`src/rtl/mips_pkg.sv`:
```
// Shared definitions for the multicycle MIPS datapath.
// Types:     word_t (datapath word), regidx_t (register index).
// Constants: architectural register indices and the $sp reset value.
// RegDST:    destination-select encodings shared by control, the mux and benches,
//            plus a helper that models the mux itself.
package mips_pkg;

    typedef logic [31:0] word_t;
    typedef logic [4:0]  regidx_t;

    localparam regidx_t REG_ZERO     = 5'd0;
    localparam regidx_t REG_SP       = 5'd29;
    localparam regidx_t REG_RA       = 5'd31;
    localparam word_t   SP_RESET_VAL = 32'd227;

    typedef enum logic [1:0] {
        RegDstRs = 2'b00,
        RegDstRa = 2'b01,
        RegDstSp = 2'b10,
        RegDstRt = 2'b11
    } reg_dst_e;

    // Behaviour of the RegDST mux that feeds write_reg.
    function automatic regidx_t reg_dst_index(reg_dst_e sel, regidx_t rs, regidx_t rt);
        regidx_t idx;
        unique case (sel)
            RegDstRs: idx = rs;
            RegDstRa: idx = REG_RA;
            RegDstSp: idx = REG_SP;
            RegDstRt: idx = rt;
            default:  idx = rs;
        endcase
        return idx;
    endfunction

endpackage

```
`src/rtl/banco_reg_if.sv`:
```
// Register-file access bundle.
// master (datapath side): drives reg_write, write_reg, write_data, read_reg1, read_reg2;
//                         receives read_data1, read_data2.
// slave  (register file): the mirror image.
interface banco_reg_if #(
    parameter int unsigned DATA_W = 32,
    parameter int unsigned ADDR_W = 5
) ();

    logic              reg_write;
    logic [ADDR_W-1:0] read_reg1;
    logic [ADDR_W-1:0] read_reg2;
    logic [ADDR_W-1:0] write_reg;
    logic [DATA_W-1:0] write_data;
    logic [DATA_W-1:0] read_data1;
    logic [DATA_W-1:0] read_data2;

    modport master (
        output reg_write,
        output read_reg1,
        output read_reg2,
        output write_reg,
        output write_data,
        input  read_data1,
        input  read_data2
    );

    modport slave (
        input  reg_write,
        input  read_reg1,
        input  read_reg2,
        input  write_reg,
        input  write_data,
        output read_data1,
        output read_data2
    );

endinterface

```
`src/rtl/banco_reg.sv`:
```
// 32 x 32-bit general-purpose register file for the multicycle MIPS datapath.
// Ports:
//   clk   - rising-edge clock
//   reset - asynchronous, active-high; clears all entries except $sp, which loads SP_RESET
//   bus   - banco_reg_if.slave: one synchronous write port, two combinational read ports
// Entry 0 has no storage and always reads as zero. There is no write-through bypass:
// a read of the entry being written shows the old value until the clock edge.
module banco_reg
    import mips_pkg::*;
#(
    parameter int unsigned       DATA_W   = 32,
    parameter int unsigned       ADDR_W   = 5,
    parameter logic [DATA_W-1:0] SP_RESET = DATA_W'(SP_RESET_VAL),
    parameter int unsigned       SP_INDEX = int'(REG_SP),
    parameter int unsigned       RA_INDEX = int'(REG_RA)
) (
    input  logic        clk,
    input  logic        reset,
    banco_reg_if.slave  bus
);

    localparam int unsigned NumRegs = 2 ** ADDR_W;

    // Reject parameter sets that would place $sp/$ra on the zero register or outside the file.
    if (SP_INDEX == 0 || SP_INDEX >= NumRegs || RA_INDEX == 0 || RA_INDEX >= NumRegs)
    begin : gen_bad_index
        $error("banco_reg: SP_INDEX/RA_INDEX out of range");
    end

    logic [DATA_W-1:0] regs_q [1:NumRegs-1];
    logic [DATA_W-1:0] regs_d [1:NumRegs-1];
    logic              wr_en;

    // Index 0 writes are dropped here; write_reg/write_data are don't-care when reg_write=0.
    assign wr_en = bus.reg_write && (bus.write_reg != '0);

    always_comb begin
        regs_d = regs_q;
        if (wr_en) begin
            regs_d[bus.write_reg] = bus.write_data;
        end
    end

    always_ff @(posedge clk or posedge reset) begin
        if (reset) begin
            for (int unsigned i = 1; i < NumRegs; i++) begin
                regs_q[i] <= (i == SP_INDEX) ? SP_RESET : '0;
            end
        end else begin
            regs_q <= regs_d;
        end
    end

    assign bus.read_data1 = (bus.read_reg1 == '0) ? '0 : regs_q[bus.read_reg1];
    assign bus.read_data2 = (bus.read_reg2 == '0) ? '0 : regs_q[bus.read_reg2];

endmodule

```
`src/flat_wrapper.sv`:
```
// flat-port wrapper written by rule: the top's interface ports become plain ports
module banco_reg_flat import mips_pkg::*;
#(
    parameter int unsigned       DATA_W   = 32,
    parameter int unsigned       ADDR_W   = 5,
    parameter logic [DATA_W-1:0] SP_RESET = DATA_W'(SP_RESET_VAL),
    parameter int unsigned       SP_INDEX = int'(REG_SP),
    parameter int unsigned       RA_INDEX = int'(REG_RA)
)
  (clk, reset, bus_reg_write, bus_read_reg1, bus_read_reg2, bus_write_reg, bus_write_data, bus_read_data1, bus_read_data2);
  banco_reg_if #(.DATA_W(DATA_W), .ADDR_W(ADDR_W)) bus_i ();
  input  logic clk;
  input  logic reset;
  input wire logic [$bits(bus_i.reg_write)-1:0] bus_reg_write;
  input wire logic [$bits(bus_i.read_reg1)-1:0] bus_read_reg1;
  input wire logic [$bits(bus_i.read_reg2)-1:0] bus_read_reg2;
  input wire logic [$bits(bus_i.write_reg)-1:0] bus_write_reg;
  input wire logic [$bits(bus_i.write_data)-1:0] bus_write_data;
  output wire logic [$bits(bus_i.read_data1)-1:0] bus_read_data1;
  output wire logic [$bits(bus_i.read_data2)-1:0] bus_read_data2;
  assign bus_i.reg_write = bus_reg_write;
  assign bus_i.read_reg1 = bus_read_reg1;
  assign bus_i.read_reg2 = bus_read_reg2;
  assign bus_i.write_reg = bus_write_reg;
  assign bus_i.write_data = bus_write_data;
  assign bus_read_data1 = bus_i.read_data1;
  assign bus_read_data2 = bus_i.read_data2;
  banco_reg #(.DATA_W(DATA_W), .ADDR_W(ADDR_W), .SP_RESET(SP_RESET), .SP_INDEX(SP_INDEX), .RA_INDEX(RA_INDEX)) u_core (.clk(clk), .reset(reset), .bus(bus_i));
endmodule
```
`config.mk`:
```
export PLATFORM = ihp-sg13g2
export DESIGN_NAME = banco_reg_flat
export DESIGN_NICKNAME = d
export VERILOG_FILES = /design/src/rtl/mips_pkg.sv /design/src/rtl/banco_reg_if.sv /design/src/rtl/banco_reg.sv /design/src/flat_wrapper.sv
export SDC_FILE = /design/constraint.sdc
export NUM_CORES = 2
export LEC_CHECK = 0
export ABC_CLOCK_PERIOD_IN_PS = 19360
export BUFFER_PORTS_ARGS = -buffer_cell sg13g2_buf_2
export CORE_ASPECT_RATIO = 0.75
export CORE_MARGIN = 20
export CORE_UTILIZATION = 45
export CTS_CLUSTER_DIAMETER = 60
export CTS_CLUSTER_SIZE = 8
export DETAILED_ROUTE_END_ITERATION = 7
export GPL_ROUTABILITY_DRIVEN = 0
export PLACE_DENSITY_LB_ADDON = 0.2
export REMOVE_ABC_BUFFERS = 1
export SLEW_MARGIN = 20
export SYNTH_ARGS = -nofsm -noshare
export SYNTH_HDL_FRONTEND = slang
export SYNTH_SLANG_ARGS = --single-unit
```
`constraint.sdc`:
```
create_clock -name clk -period 19.36 [get_ports clk]
set_input_delay 3.872 -clock clk [delete_from_list [all_inputs] [get_ports clk]]
set_output_delay 3.872 -clock clk [all_outputs]
set_load 0.02 [all_outputs]
```
==> impl_metrics.yaml <==
hold_path:
  worst_hold_path.num_cells: 2
  hp-class: "reg2reg"
  whs_endpoint: "u_core.regs_q[65]"
  min_from: "u_core.regs_q[65]"
clocking:
  numClockSinks: 992
  cts_setup_buffers: 0
  cts_root_buffer: "buf_16"
  numCtsBuffers: 179
  clk_pin_slew_ns: 0.02
  htreeDepth: 5
  clk_latency_ns: 0.42
  cts_hold_buf: 0
  cts_resized: 0
  cts_tree: "built"
  cts_buffer_depth: 4
yosys:
  synth.distinct_cells: 30
  avgSynthCellArea_um2: 27.15
  syn_area_um2: 101200
  yosysSeqAreaShare_pct: 48.00
  syn_inst: 3729
  synth_seq_cells: 992
  yosys_warnings: 1
setup_path:
  cp_slowest_stage_delay_ns: 0.31
  cp_top_family: "buffers and inverters"
  r2r-start: "u_core.regs_q[968]"
  cp_common_cell: "buf_1"
  cp.buffers_inverters: 11
  rr_worst_depth: 1
  arrival_ns: 7.12
  cp.required_ns: 15.49
  crit_slowest_cell: "buf_1"
  rr_endpoint: "u_core.regs_q[968]"
  crit_chain: "buf_2 -> buf_1 -> buf_1 -> buf_1 -> buf_1 -> buf_1 -> buf_1 -> buf_1 -> buf_1 -> buf_1 -> mux4_1 -> mux2_1 -> a22oi_1 -> nand2_1 -> buf_2"
  path_class: "in2out"
  critPathCaptureType: "primary output"
  reg2reg_slack_ns: 18.90
  worst-path-max-fanout: 8
  critPathLaunchType: "input port"
run:
  drv_cap: 0
grt:
  metal4_usage_pct: 0
  grt_use_total_pct: 10.91
  overflow: 0
  grt_max_degree: 17
  gr-usage-metal3_pct: 20.85
  antenna_found_initial: 0
  metal2_usage_pct: 22.88
  grt_pass1_wl_mm: 324.7
  grt_pass1_vias: 36780
  grt_busiest_layer: "Metal2"
detailed_routing:
  wl_per_cell_um: 53.74
  ant_nets: 0
  wirelength_mm: 229.4
  drt_first_pass_iters: 5
  drc: 0
  drtIter0Drc: 1572
  viasPerCell: 7.865
  via_count: 33570
floorplanning:
  num_rows: 107
  fp.dieW_um: 587.7
  coreArea_um2: 221300
  start_util_pct: 45.75
  io_pins: 114
  dieArea_um2: 264900
  tap-cell-count: 0
  fp.dieH_um: 450.8
timing:
  hold_viol: 0
  worst_pin_slew_ns: 1.261
  rsz0062_at_grt: "false"
  slew_viol_final: 0
  slew_headroom_pct: 49.71
  min_period_over_period_pct: 56.80
  setup_tns_ns: 0
  min_period_ns: 11.00
  fmax_mhz: 90.94
  setup_violations: 0
  fin_skew_ns: 0
  fanout_violations: 1
placement:
  port_buffers: 113
  dp_hpwl_mm: 170.9
  place_area_um2: 99030
pwr:
  p_leak_nw: 7976
  power_density_nw_per_um2: 59.10
  ir_drop_uv: 873.5
run_status:
  violations: "fanout limit"
  outcome: "finished with violations"
final_layout:
  n_antenna_cell: 0
  final_cell_area_um2: 107500
  top_regs: "u_core.regs_q (992)"
  nFillCells: 11530
  drive_gt1_share_pct: 7.941
  largest_reg_flops: 992
  num-nets-final: 4294
  syn_to_final_growth_pct: 6.129
  top_register: "u_core.regs_q"
==> placed cells by master (no fill, tap or decap) <==
cell type  instances
buf_16           181
nand3b_1           2
a22oi_1          128
a21o_1             7
o21ai_1          112
nor2_2            17
nor2_1            41
nand2b_2           2
nor4_2             2
and2_1             5
nand2_1           82
buf_8              2
buf_1            694
a21oi_1           25
mux4_1           430
nor2b_2            7
inv_2              8
nor3_1             2
or4_1              1
a221oi_1          65
buf_2            113
mux2_1          1201
nand2b_1          88
or2_1             23
dfrbpq_1         992
nor2b_1            7
inv_1             23
nand3_1            2
nand2_2            3
inv_4              4
==> area by class of cell <==
class                   count  area, µm²  area share (%)
inverters                  12      67.13         0.06248
multi-input cells        2252      44310           41.24
clock buffers             183       8257           7.685
clock inverters            23      159.7          0.1486
repair buffers            807       6062           5.642
flip-flops and latches    992      48600           45.23
==> where the power goes <==
part	internal [mW]	switching (mW)	total, mW
clock network	1.37	0.683	2.06
registers	3.29	0.205	3.50
logic	0.488	0.298	0.787
==> worst min-delay path: cells and delay by family (launching register included) <==
family           cells  cell delay (ns)
AO/OA/AOI/OAI        1             0.04
AND/OR/NAND/NOR      1             0.04
flip-flops           1             0.17
==> cell families after synthesis <==
kind of cell	count (synthesis)	synth area share [%]
multiplexers	1631	37.71
AO/OA/AOI/OAI	337	3.619
AND/OR/NAND/NOR	284	2.434
buffers and inverters	485	8.239
flip-flops	992	48.00
==> per-stage QoR <==
stage / util (%) / power (mW) / hold WS (ns) / instances / worst slack [ns]
after floorplan: - / 4.197 / 0.2625 / 3256 / -1.328
after global placement: 44.75 / 4.293 / 0.2743 / 4063 / 8.349
after detailed placement: 44.75 / 4.296 / 0.2797 / 4063 / 8.339
after CTS: 48.55 / 6.337 / 0.2858 / 4269 / 8.334
after global routing: 48.55 / 6.507 / 0.3028 / 4269 / 8.119
final: 48.55 / 6.350 / 0.2860 / 4269 / 8.364
==> synthesized netlist by cell type <==
cell	count	area share, %
buf_4	77	1.1
mux2_1	1201	22
a22oi_1	128	1.4
o21ai_1	112	1.0
nor2_2	17	0.18
nor2b_1	7	0.063
buf_2	32	0.29
inv_1	11	0.059
a221oi_1	65	0.93
nor2b_2	7	0.088
buf_1	140	1.0
buf_16	26	1.2
nand2b_1	88	0.79
mux4_1	430	16
buf_8	198	4.6
nor2_1	41	0.29
a21o_1	7	0.088
or2_1	23	0.21
dfrbpq_1	992	48
nand2_2	3	0.032
nor3_1	2	0.018
or4_1	1	0.014
and2_1	5	0.045
nand2b_2	2	0.029
nand3b_1	2	0.025
nor4_2	2	0.043
nand2_1	82	0.59
nand3_1	2	0.018
a21oi_1	25	0.22
inv_2	1	0.0072
==> routing by layer <==
layer	vias up	wire length, µm
Metal1	16450	-
Metal2	16670	105800
Metal3	446	120700
Metal4	11	2874
Metal5	-	67
==> worst max-delay path by stage <==
| stage | start | end | depth (start not counted) |
|---|---|---|---|
| 3_3_place_gp | bus_read_reg1[0] | bus_read_data1[10] | 15 |
| 4_1_cts | bus_read_reg1[0] | bus_read_data1[2] | 14 |
| 3_5_place_dp | bus_read_reg1[0] | bus_read_data1[2] | 14 |
| 5_1_grt | bus_read_reg1[0] | bus_read_data1[2] | 14 |
| 2_1_floorplan | reset | u_core.regs_q[0] | 1 |
| 6_report | bus_read_reg1[0] | bus_read_data1[10] | 15 |
No activity file was read; power rests on OpenSTA's default activity.
